===== config.mk =====
export PLATFORM = ihp-sg13g2
export DESIGN_NAME = sync_fifo_prog
export DESIGN_NICKNAME = d
export VERILOG_FILES = /design/src/rtl/sync_fifo_prog.sv
export SDC_FILE = /design/constraint.sdc
export NUM_CORES = 1
export LEC_CHECK = 0
export BUFFER_PORTS_ARGS = -buffer_cell sg13g2_buf_2
export CORE_MARGIN = 20
export CORE_UTILIZATION = 60
export CTS_BUF_LIST = sg13g2_buf_2
export DETAILED_ROUTE_END_ITERATION = 8
export PLACE_DENSITY_LB_ADDON = 0.25
export SLEW_MARGIN = 20
export SYNTH_ARGS = -nofsm -noshare
export SYNTH_HDL_FRONTEND = slang
export SYNTH_SLANG_ARGS = --single-unit

===== constraint.sdc =====
create_clock -name clk -period 3.5 [get_ports clk]
set_clock_uncertainty 0.2 [all_clocks]
set_input_delay 0.35 -clock clk [delete_from_list [all_inputs] [get_ports clk]]
set_output_delay 0.35 -clock clk [all_outputs]
set_load 0.02 [all_outputs]

===== src/rtl/sync_fifo_prog.sv =====
// Single-clock FIFO with programmable almost-full/almost-empty thresholds, fill level and sticky errors.
// Latency: registered read data 1 cycle after pop (FIFO_FWFT_EN: head word visible 1 cycle after first push).
// Backpressure: pushes when full are dropped and set write_error; pops when empty set read_error.
module sync_fifo_prog #(
    parameter int DATA_W    = 8,
    parameter int DEPTH     = 16,
    parameter int AF_THRESH = 14,
    parameter int AE_THRESH = 2,
    localparam int CNT_W    = $clog2(DEPTH + 1)
) (
    input  logic              clk,
    input  logic              rst_n,
    input  logic              w_enable,
    input  logic [DATA_W-1:0] w_data,
    input  logic              r_enable,
    output logic [DATA_W-1:0] r_data,
    output logic              r_valid,
    output logic              w_full,
    output logic              r_empty,
    output logic              almost_full,
    output logic              almost_empty,
    output logic [CNT_W-1:0]  fill_count,
    output logic              write_error,
    output logic              read_error,
    input  logic              err_clr
);

    localparam int PTR_W = (DEPTH > 2) ? $clog2(DEPTH) : 1;
    localparam logic [PTR_W-1:0] PTR_LAST = PTR_W'(DEPTH - 1);

    logic [DATA_W-1:0] mem_q [DEPTH];

    logic [PTR_W-1:0] wr_ptr_q, wr_ptr_d;
    logic [PTR_W-1:0] rd_ptr_q, rd_ptr_d;
    logic [CNT_W-1:0] cnt_q, cnt_d;
    logic             full_q, full_d;
    logic             empty_q, empty_d;
    logic             af_q, af_d;
    logic             ae_q, ae_d;
    logic             werr_q, werr_d;
    logic             rerr_q, rerr_d;

    logic push_ok;
    logic pop_ok;

    // A push into a full FIFO is only legal when the same-cycle pop frees a slot.
    assign pop_ok  = r_enable && !empty_q;
    assign push_ok = w_enable && (!full_q || pop_ok);

    always_comb begin
        wr_ptr_d = wr_ptr_q;
        rd_ptr_d = rd_ptr_q;
        if (push_ok) begin
            wr_ptr_d = (wr_ptr_q == PTR_LAST) ? '0 : wr_ptr_q + PTR_W'(1);
        end
        if (pop_ok) begin
            rd_ptr_d = (rd_ptr_q == PTR_LAST) ? '0 : rd_ptr_q + PTR_W'(1);
        end
    end

    always_comb begin
        cnt_d = cnt_q;
        case ({push_ok, pop_ok})
            2'b10:   cnt_d = cnt_q + CNT_W'(1);
            2'b01:   cnt_d = cnt_q - CNT_W'(1);
            default: cnt_d = cnt_q;
        endcase
        full_d  = (cnt_d == CNT_W'(DEPTH));
        empty_d = (cnt_d == '0);
        af_d    = (cnt_d >= CNT_W'(AF_THRESH));
        ae_d    = (cnt_d <= CNT_W'(AE_THRESH));
    end

    // A fresh error outranks a same-cycle clear.
    always_comb begin
        werr_d = werr_q;
        rerr_d = rerr_q;
        if (err_clr) begin
            werr_d = 1'b0;
            rerr_d = 1'b0;
        end
        if (w_enable && !push_ok) begin
            werr_d = 1'b1;
        end
        if (r_enable && empty_q) begin
            rerr_d = 1'b1;
        end
    end

    always_ff @(posedge clk or negedge rst_n) begin
        if (!rst_n) begin
            wr_ptr_q <= '0;
            rd_ptr_q <= '0;
            cnt_q    <= '0;
            full_q   <= 1'b0;
            empty_q  <= 1'b1;
            af_q     <= 1'b0;
            ae_q     <= 1'b1;
            werr_q   <= 1'b0;
            rerr_q   <= 1'b0;
        end else begin
            wr_ptr_q <= wr_ptr_d;
            rd_ptr_q <= rd_ptr_d;
            cnt_q    <= cnt_d;
            full_q   <= full_d;
            empty_q  <= empty_d;
            af_q     <= af_d;
            ae_q     <= ae_d;
            werr_q   <= werr_d;
            rerr_q   <= rerr_d;
        end
    end

    // Storage is deliberately left out of reset.
    always_ff @(posedge clk) begin
        if (push_ok) begin
            mem_q[wr_ptr_q] <= w_data;
        end
    end

`ifdef FIFO_FWFT_EN
    assign r_data  = empty_q ? '0 : mem_q[rd_ptr_q];
    assign r_valid = !empty_q;
`else
    logic [DATA_W-1:0] rdata_q;
    logic              rvalid_q;

    always_ff @(posedge clk or negedge rst_n) begin
        if (!rst_n) begin
            rdata_q  <= '0;
            rvalid_q <= 1'b0;
        end else begin
            rvalid_q <= pop_ok;
            if (pop_ok) begin
                rdata_q <= mem_q[rd_ptr_q];
            end
        end
    end

    assign r_data  = rdata_q;
    assign r_valid = rvalid_q;
`endif

    assign w_full       = full_q;
    assign r_empty      = empty_q;
    assign almost_full  = af_q;
    assign almost_empty = ae_q;
    assign fill_count   = cnt_q;
    assign write_error  = werr_q;
    assign read_error   = rerr_q;

endmodule


### After elaboration in Yosys (flattened, before gate mapping)

Memory sizes are Yosys's and may differ from the RTL's. A register that Yosys moved wholly into a read port is not among the register bits.
Index checks and enable logic that the tools add are counted.

| storage, ports and cells | value |
|---|---|
| register bits after elaboration | 20 |
| memory bits (writable) | 128 |
| bits of input ports | 13 |
| output and inout bits | 20 |
| memories kept | 1 |

Memories:

| memory | words | bits a word | rd ports | clocked after memory_dff | write ports | RTL line | text |
|---|---|---|---|---|---|---|---|
| mem_q | 16 | 8 | 1 | 1 | 1 | 31 | `logic [DATA_W-1:0] mem_q [DEPTH];` |

| operators by class | value |
|---|---|
| add/subtract/negate cells | 4 |
| $lt $le $gt $ge | 2 |
| eq/ne operators | 5 |
| mux-type cells | 8 |
| reductions and logical operators | 12 |

Operator list:

| cell | count |
|---|---|
| $pmux 5 s2 | 1 |
| $add 4x1->4 const B | 2 |
| $eq 4x4->1 const B | 2 |
| $mux 4 | 2 |
| $add 5x1->5 const B | 1 |
| $eq 5x5->1 const B | 1 |
| $ge 5x4->1 const B | 1 |
| $le 5x2->1 const B | 1 |
| $logic_not 5->1 | 1 |
| $mux 1 | 5 |
| $sub 5x1->5 const B | 1 |
| $logic_and 1x1->1 | 4 |
| $logic_not 1->1 | 4 |
| $reduce_bool 2->1 | 2 |
| $eq 2x1->1 const B | 1 |
| $eq 2x2->1 const B | 1 |
| $logic_or 1x1->1 | 1 |

### Depth between registers and ports, before layout

Gate-level depths: netlist of the first run.

| logic depth | value |
|---|---|
| depth after elaboration | 7 |
| depth in mapped cells | 8 |
| gate-level depth less buffers | 5 |

### Worst setup path before layout of the first run

No wires, ideal clock.

| timing path | value |
|---|---|
| path kind | input -> register |
| start point | input r_enable |
| end point | memory mem_q[3][0] |
| setup time | 0.122 ns |
| arrival | 1.145 ns |
| setup slack | 2.033 ns |
| stages | 8 |
| path through | nand2_2 buf_8 a21o_1 buf_4 nor3_2 nor2b_2 buf_8 mux2_1 |

| on the way | value |
|---|---|
| word-level cells in the longest chain between the ends | 5 |

RTL lines:

| item | RTL line | text |
|---|---|---|
| start, declared | 15 | `input logic r_enable,` |
| $logic_and 1x1->1 | 47 | `assign pop_ok = r_enable && !empty_q;` |
| $logic_or 1x1->1 | 48 | `assign push_ok = w_enable && (!full_q \|\| pop_ok);` |
| $logic_and 1x1->1 | 48 |  |
| $mux 1 | 116 | `if (push_ok) begin` |
| $mux 1 (not written as such) | 117 | `mem_q[wr_ptr_q] <= w_data;` |
| end, declared | 31 |  |

Every way passes these cells.

==> results of run 1 <==
-- cells by family after synthesis --
family	after synthesis
flip-flops	156
buffers and inverters	66
AND/OR/NAND/NOR	74
AO/OA/AOI/OAI	43
other	1
multiplexers	185
XOR/XNOR	12
-- registers in the layout (all words and copies together), names as in the netlist --
name and cells:
mem_q 128, r_data 8, almost_empty 1, fill_count 5, write_error 1, r_valid 1, w_full 1, rd_ptr_q 4
wr_ptr_q 4, read_error 1, r_empty 1, almost_full 1
-- area by class of cell --
class / count / area (µm²)
Clock buffer: 49 / 445
Sequential cell: 156 / 7640
Tie cell: 128 / 929
Fill cell: 909 / 6420
Timing Repair Buffer: 86 / 791
Multi-Input combinational cell: 314 / 5070
Inverter: 8 / 45.4
Clock inverter: 4 / 21.8
-- report_power, final --
part	switching (µW)	total, µW	internal, µW
Clock	411	691	279
Sequential	355	3910	3560
Combinational	730	1860	1130
Total	1500	6470	4970
-- per-stage QoR --
step / total power, µW / hold slack [ns] / setup WS, ns
finish: 6470 / 0.0678 / 1.54
global route: 6760 / 0.0372 / 1.47
CTS: 6480 / 0.00590 / 1.56
detailed placement: 5800 / 0.0941 / 1.57
global placement: 5730 / 0.0955 / 1.64
floorplan: 5370 / 0.0888 / 2.03
-- worst max-delay path: stages, from the launching register on --
cell	delay (ns)
dfrbpq_1	0.27
buf_1	0.23
buf_1	0.28
buf_1	0.27
mux2_1	0.21
mux4_1	0.20
a21oi_1	0.09
a21oi_1	0.07
-- worst max-delay path by stage --
stage,from,end,slack (ns),cells past startpoint
floorplan,r_enable,mem_q[3][0],2.03,8
global placement,rd_ptr_q[0],r_data[7],1.64,7
detailed placement,rd_ptr_q[0],r_data[7],1.57,7
CTS,rd_ptr_q[0],r_data[7],1.56,7
global route,rd_ptr_q[0],r_data[7],1.47,7
finish,rd_ptr_q[0],r_data[7],1.54,7
-- per-layer routing --
layer	routed length, µm	track usage, %
Metal5	0	0
Metal4	208	0
Metal3	10200	13.9
Metal2	11100	19.5
-- cell usage in the layout (no fill, tap or decap), drive strengths merged --
master,synthesis,layout
nand3,2,2
nor3,4,4
mux2,161,161
dlygate4sd3,0,12
nand4,2,2
nand2,21,21
a21oi,34,34
inv,8,12
tiehi,1,128
and2,4,4
nor4,3,3
buf,58,123
and3,2,2
xnor2,11,11
dfrbpq,156,156
or2,3,3
o21ai,5,5
nor2b,8,8
xor2,1,1
nor2,13,13
and4,1,1
nand2b,11,11
mux4,24,24
a21o,3,3
a221oi,1,1
==> out/results.ini, run 1 <==
[outcome]
outcome=finished with violations
failed_checks=max-fanout violations

[power]
power_density_nw_per_um2=432
p_leak_uw=0.497
vdd_drop_max_mv=9.20

[place]
gp_congestion=0.472
hpwl_mm=15.7
portBuffers=32
place_area_um2=14300
dp_cells=680

[logic_synthesis]
yosysTopAreaCell=dfrbpq_1
synth.area.top_cells=dfrbpq_1 (57%), mux2_1 (22%), mux4_1 (6.8%)
synth_ff_type=dfrbpq_1
synth-seq-cells=156
yosys_warnings=1
synth_cells=537
synth_comb_area_leader=multiplexers
synth-compound-area-share_pct=3.08
syn_avg_cell_area_um2=24.9
yosys.area.top_type_share_pct=57.1
synth_mux_area_share_pct=28.6
yosys.area_share.simple_pct=4.88
netlist_area_um2=13400
yosysSeqAreaShare_pct=57.1
synth_cell_types=32
synth_xor_area_share_pct=1.30
ys_top_cells_by_count=mux2_1 (161), dfrbpq_1 (156), a21oi_1 (33)
synth.most_common_cell=mux2_1

[die]
coreArea_um2=21400
die_w_um=189
rows=38
start_util_pct=62.7
dieArea_um2=35900
tap_cells=0
ios=33
die_h_um=189

[clock_network]
cts_resized=0
htreeDepth=5
clock-sinks=156
cts_buffer_depth=3
root_buffer=buf_2
post-cts-setup-buffers=0
ctsHoldBuffers=11
tritoncts=done
clock_latency_ns=0.42
numCtsBuffers=49
cts.clk_slew.worst_paths_ns=0.06

[sta]
setup_violations=0
finalMaxSlewViolations=0
worst_slew_pin_slew_ns=0.496
rsz0062_at_grt=no
max_freq_ghz=0.510
hold_viol=0
fanout_violations=1
fin_crit_sh_pct=56.0
setup_tns_ns=0
max_slew_margin_pct=80.2
finalCriticalPeriod_ns=1.96

[setup_path]
critPathArrivalTime_ns=2.05
r2r_start=rd_ptr_q[0]
worstPathRequired_ns=3.59
reg2reg_slack_ns=1.54
ff2ff_path_depth=7
start_kind=register
worstSetupPathType=register to register
cp_max_fo=8
r2r_end=r_data[7]
end_kind=register

[final_layout]
diodes=0
design_area_um2=14900
fin_cells=745
nets=756
syn_to_final_growth_pct=11.6
final_util_pct=69.9
drive_gt1_share_pct=11.7

[drt]
ant_nets=0
drt-initial-drc-count=221
viasPerCell=5.92
drt-total-wl_mm=21.5
drt-pass1-iter-count=4
num_vias=4413
routedWlPerCell_um=28.9
drcViolationCount=0

[global_routing]
grt-ovfl-total=0
grt_pass1_wl_mm=33.7
grt_pass1_vias=4935
gr-usage-all-layers_pct=8.20
grt_max_degree=17
antenna_found_initial=0

[min_path]
hp-class=primary input to register
whs_endpoint=wr_ptr_q[1]
min_from=r_enable
hold_depth=5

[flow_run]
max-cap-violations=0

Note: power is estimated with default switching activity, not from simulation.
==> run 2: changes to the inputs <==
--- a/config.mk
+++ b/config.mk
@@ -5,6 +5,7 @@
 export SDC_FILE = /design/constraint.sdc
 export NUM_CORES = 1
 export LEC_CHECK = 0
+export ABC_AREA = 1
 export BUFFER_PORTS_ARGS = -buffer_cell sg13g2_buf_2
 export CORE_MARGIN = 20
 export CORE_UTILIZATION = 60
==> constraint.sdc (replaced) <==
create_clock -name clk -period 1.9 [get_ports clk]
set_clock_uncertainty 0.2 [all_clocks]
set_input_delay 0.19 -clock clk [delete_from_list [all_inputs] [get_ports clk]]
set_output_delay 0.19 -clock clk [all_outputs]
set_load 0.02 [all_outputs]
==> run 2 against run 1 <==
Hold slack improved by 0.028 ns. Clock power rose by 87%. Routed wire length rose by 20%. Cell area rose by 1.2%. Combinational power rose by 74%. Non-clock buffer count rose by 45. Synthesized area fell by 2.5%. The flow still finishes with violations (max-fanout violations). Global-route usage rose by 1.6 points. Count of clock-buffer cells in the layout did not move. Worst setup slack got worse by 1.3 ns. First-iteration DRC count rose by 58%. Highest routed layer is now Metal5. Cell count rose by 40%.
==> out/results.ini, run 2 <==
[power]
p_seq_share_pct=60.8
p_sw_uw=3390
power_frac_clock_pct=11.2
pwr-share-comb_pct=28.1
switching_share_pct=29.4
power_density_nw_per_um2=764
intPower_uw=8160
p_leak_uw=0.450
vdd_drop_max_mv=9.39

[drt]
num_vias=6232
ant_nets=0
drt-total-wl_mm=25.7
routedWlPerCell_um=24.7
drt-pass1-iter-count=4
viasPerCell=5.99
drcViolationCount=0
drt-initial-drc-count=349

[outcome]
failed_checks=max-fanout violations
outcome=finished with violations

[clock_network]
htreeDepth=5
cts_resized=0
post-cts-setup-buffers=0
cts_buffer_depth=3
root_buffer=buf_2
numCtsBuffers=49
tritoncts=done
clock-sinks=156
ctsHoldBuffers=14
cts.clk_slew.worst_paths_ns=0.06
clock_latency_ns=0.42

[final_layout]
nFillCells=978
final_cell_mix=o21ai_1 (163), nand2_1 (161), dfrbpq_1 (156)
drive_gt1_share_pct=10.5
syn_to_final_growth_pct=15.9
diodes=0
nets=1052
largest_reg_flops=128
regMostFlops=mem_q
layout_commonest_cell=o21ai_1

[logic_synthesis]
netlist_area_um2=13100
yosysSeqAreaShare_pct=58.5
synth-seq-cells=156
synth.area.top_cells=dfrbpq_1 (59%), o21ai_1 (11%), nand2_1 (8.9%)
syn_avg_cell_area_um2=16.8
yosys.area.top_type_share_pct=58.5
synth_cell_types=26
yosysTopAreaCell=dfrbpq_1
synth.most_common_cell=o21ai_1
synth_ff_type=dfrbpq_1
yosys_warnings=1
ys_top_cells_by_count=o21ai_1 (163), nand2_1 (161), dfrbpq_1 (156)
synth_cells=777

[setup_path]
crit_buf_inv=3
start_kind=register
worstSetupStartpoint=rd_ptr_q[1]
worstPathRequired_ns=1.98
path_delay_family=buffers and inverters
critPathMaxStageDelay_ns=0.23
worstSetupPathType=register to register
r2r_start=rd_ptr_q[1]
ff2ff_path_depth=9
path_cells=inv_1, nor2_1, buf_1, buf_1, a22oi_1, a21oi_1, a21o_1, a21oi_1, a21oi_1
cp-endpoint=r_data[2]
worst-path-stages=9
cp_max_fo=8
critPathArrivalTime_ns=1.77
cp_slowest_cell=buf_1
worst_path_most_repeated_cell=a21oi_1
end_kind=register
reg2reg_slack_ns=0.21
r2r_end=r_data[2]

[sta]
rsz0062_at_grt=no
setup_violations=0
max_freq_ghz=0.593
max_slew_margin_pct=87.8
finalMaxSlewViolations=0
worst_slack_ns=0.214
fanout_violations=1
worst_slew_pin_slew_ns=0.305
finalCriticalPeriod_ns=1.69
setup_tns_ns=0
fin_crit_sh_pct=88.7
hold_viol=0

[global_routing]
gr-usage-all-layers_pct=9.84
grt_pass1_wl_mm=41.2
grt_pass1_vias=6274
grt-ovfl-total=0
grt_max_degree=17
antenna_found_initial=0

[min_path]
min_from=mem_q[12][7]
hold_depth=2
hp-class=register to register

[die]
tap_cells=0
coreArea_um2=21100
start_util_pct=61.9
die_w_um=188
dieArea_um2=35200
ios=33
rows=38
die_h_um=188

[place]
pre_cts_ws_ns=0.240
portBuffers=32
gp_congestion=0.534
hpwl_mm=19.3

[flow_run]
max-cap-violations=0

run 2: cell count changes in the layout (fill, tap and decap cells not counted), sizes merged, moves of 16 or more:
cell	previous run	this run
o21ai	5	163
nor2	13	33
buf	123	166
nand3	2	40
nand2b	11	34
a22oi	0	16
mux4	24	0
mux2	161	0
nand2	21	180
inv	12	42
run 2: cell families after synthesis:
group / after synthesis / share of synthesized area (%)
AO/OA/AOI/OAI: 225 / 16.5
XOR/XNOR: 10 / 1.11
buffers and inverters: 85 / 5.10
flip-flops: 156 / 58.5
other: 1 / 0.0556
AND/OR/NAND/NOR: 300 / 18.7
run 2: worst reg2reg max path: stages, from the launching register on:
cell	delay (ns)
dfrbpq_1	0.22
inv_1	0.13
nor2_1	0.21
buf_1	0.23
buf_1	0.15
a22oi_1	0.09
a21oi_1	0.10
a21o_1	0.10
a21oi_1	0.06
a21oi_1	0.07
run 2: power groups by stage:
stage	logic [µW]	registers [µW]	clock network, µW
after floorplan	2170	6960	0
after global placement	3030	7030	0
after detailed placement	3160	7090	0
after CTS	3210	7020	1280
after global routing	3620	7120	1430
final	3240	7020	1290
run 2: worst min-delay path by stage:
stage / to / slack, ns
2_1_floorplan: mem_q[0][6] / 0.07
3_3_place_gp: mem_q[5][4] / 0.08
3_5_place_dp: mem_q[12][6] / 0.08
4_1_cts: write_error / 0.08
5_1_grt: write_error / 0.06
6_report: mem_q[12][7] / 0.1
run 2: per-stage QoR:
stage          total power [µW]  std cells  instance area, µm²  hold slack, ns  util, %
6_report                  11600       1041               15100          0.0961     71.7
5_1_grt                   12200       1041               15100          0.0551     71.7
4_1_cts                   11500       1041               15100          0.0838     71.7
3_5_place_dp              10200        974               14400          0.0794     68.4
3_3_place_gp              10100        974               14400          0.0763     68.4
2_1_floorplan              9130        904               14000          0.0656        -
run 2: per-layer routing:
layer	global-route usage, %	part of all wire (%)	wire length, µm	up-vias
Metal5	0	0.054	14	-
Metal2	25.7	54	13900	2895
Metal3	14.8	42	10800	211
Metal1	-	-	-	3124
Metal4	0.0883	4.0	1040	2
run 2: cell type report:
class	instances	area, µm²	share of cell area, %
Clock buffer	49	445	2.94
Clock inverter	4	21.8	0.144
Inverter	38	214	1.42
Multi-Input combinational cell	535	4740	31.3
Sequential cell	156	7640	50.5
Tie cell	128	929	6.14
Timing Repair Buffer	131	1140	7.52
==> run 3: changes to the inputs <==
--- a/config.mk
+++ b/config.mk
@@ -9,7 +9,6 @@
 export BUFFER_PORTS_ARGS = -buffer_cell sg13g2_buf_2
 export CORE_MARGIN = 20
 export CORE_UTILIZATION = 60
-export CTS_BUF_LIST = sg13g2_buf_2
 export DETAILED_ROUTE_END_ITERATION = 8
 export PLACE_DENSITY_LB_ADDON = 0.25
 export SLEW_MARGIN = 20
==> run 3 against run 2 <==
The flow still finishes with violations (max-fanout violations). Clock power rose to 2.8 times the previous value. Flip-flop and latch count unchanged. Utilization up 5.0 points. Sequential share of layout area down 3.3 points. Maximum frequency up 0.12%. Cell area up 7.0%. Hold slack worse by 0.0083 ns. Critical path depth unchanged. Routed wire length up 4.4%.
==> out/results.ini, run 3 (synthesis results as in run 2) <==
[outcome]
outcome=finished with violations
failed_checks=max-fanout violations

[setup_path]
critPathArrivalTime_ns=1.72
worstPathRequired_ns=1.94
worst_path_most_repeated_cell=a21oi_1
critPathMaxStageDelay_ns=0.23
cp_max_fo=8
worstSetupPathType=register to register
crit_buf_inv=3
cp_slowest_cell=buf_1
path_cells=inv_1, nor2_1, buf_1, buf_1, a22oi_1, a21oi_1, a21o_1, a21oi_1, a21oi_1
end_kind=register
path_delay_family=buffers and inverters
start_kind=register

[global_routing]
antenna_found_initial=0
grt_pass1_wl_mm=42.8
grt_max_degree=17
grt_pass1_vias=6389
gr-usage-all-layers_pct=10.3
grt-ovfl-total=0

[drt]
drt-initial-drc-count=466
wl_metal2_mm=14.1
drt-pass1-iter-count=4
drcViolationCount=0
dr_wl_metal3_mm=11.0
drt-total-wl_mm=26.8
ant_nets=0
routedWlPerCell_um=25.8
viasPerCell=6.10
route.metal4.wl_mm=1.72
num_vias=6352

[final_layout]
largest_reg_flops=128
drive_gt1_share_pct=10.5
layout_commonest_cell=o21ai_1
diodes=0
nets=1052
final_cell_mix=o21ai_1 (163), nand2_1 (161), dfrbpq_1 (156)
regMostFlops=mem_q
syn_to_final_growth_pct=24.0
fin_cells=1041
nFillCells=865

[die]
start_util_pct=61.9
dieArea_um2=35200
ios=33
die_w_um=188
rows=38
die_h_um=188
tap_cells=0
coreArea_um2=21100

[place]
dp_cells=974
gp_congestion=0.534
portBuffers=32
hpwl_mm=19.3

[power]
p_leak_uw=0.427
power_density_nw_per_um2=864
vdd_drop_max_mv=9.31

[clock_network]
post-cts-setup-buffers=0
root_buffer=buf_8
ctsHoldBuffers=14
numCtsBuffers=49
clock_latency_ns=0.37
tritoncts=done
htreeDepth=5
cts_buffer_depth=3
clock-sinks=156
cts_resized=0
cts.clk_slew.worst_paths_ns=0.03

[sta]
hold_viol=0
finalMaxSlewViolations=0
setup_tns_ns=0
fanout_violations=1
max_freq_ghz=0.594
setup_violations=0
worst_slew_pin_slew_ns=0.287
fin_crit_sh_pct=88.6
max_slew_margin_pct=88.6
finalCriticalPeriod_ns=1.68
rsz0062_at_grt=no
holdWs_ns=0.0878

[min_path]
hp-class=register to register

[flow_run]
max-cap-violations=0

## run 3: changes by cell type in the layout (fill, tap and decap cells not counted)
| cell | change |
|---|---|
| buf_2 | -49 |
| buf_8 | +33 |
| buf_16 | +16 |
## run 3: layer usage
metal	part of all wire [%]	global-route usage [%]	vias to the layer above
Metal1	-	-	3136
Metal2	52	27.0	2942
Metal3	41	15.3	272
Metal4	6.4	0.467	2
Metal5	0.071	0	-
## run 3: path summary, 6_finish.rpt
check	end	from	depth (start not counted)	slack (ns)
worst max-delay path	r_data[2]	rd_ptr_q[1]	9	0.22
worst min-delay path	mem_q[12][6]	mem_q[12][6]	2	0.09
worst max register to register	r_data[2]	rd_ptr_q[1]	9	0.22
worst min register to register	mem_q[12][6]	mem_q[12][6]	2	0.09
max in group asynchronous	r_data[5]	rst_n	4	0.77
min in group asynchronous	read_error	rst_n	2	0.20
## run 3: report_power, final
part	internal, µW	switching (µW)
sequential	6490	585
clock	2500	1110
combinational	1200	2090
## run 3: worst min-delay path, delay by kind of cell (launching register included)
family | cells | cell delay (ns)
AOI/OAI and AO/OA | 1 | 0.04
DFF | 1 | 0.17
and+or+nand+nor | 1 | 0.04
## run 3: final cells by class
class	instances	area, µm²	area share (%)
flip-flops and latches	156	7640	47.2
multi-input cells	535	4740	29.3
clock buffers	49	1500	9.29
repair buffers	131	1140	7.03
tie cells	128	929	5.74
inverters	38	214	1.32
clock inverters	4	21.8	0.134
## run 3: metrics by stage
stage               setup WS [ns]  power, µW  utilization [%]  instance area, µm²
global route               0.0504      14600             76.7               16200
detailed placement          0.240      10200             68.4               14400
global placement            0.300      10100             68.4               14400
CTS                         0.237      13900             76.7               16200
finish                      0.216      14000             76.7               16200
floorplan                   0.581       9130                -               14000
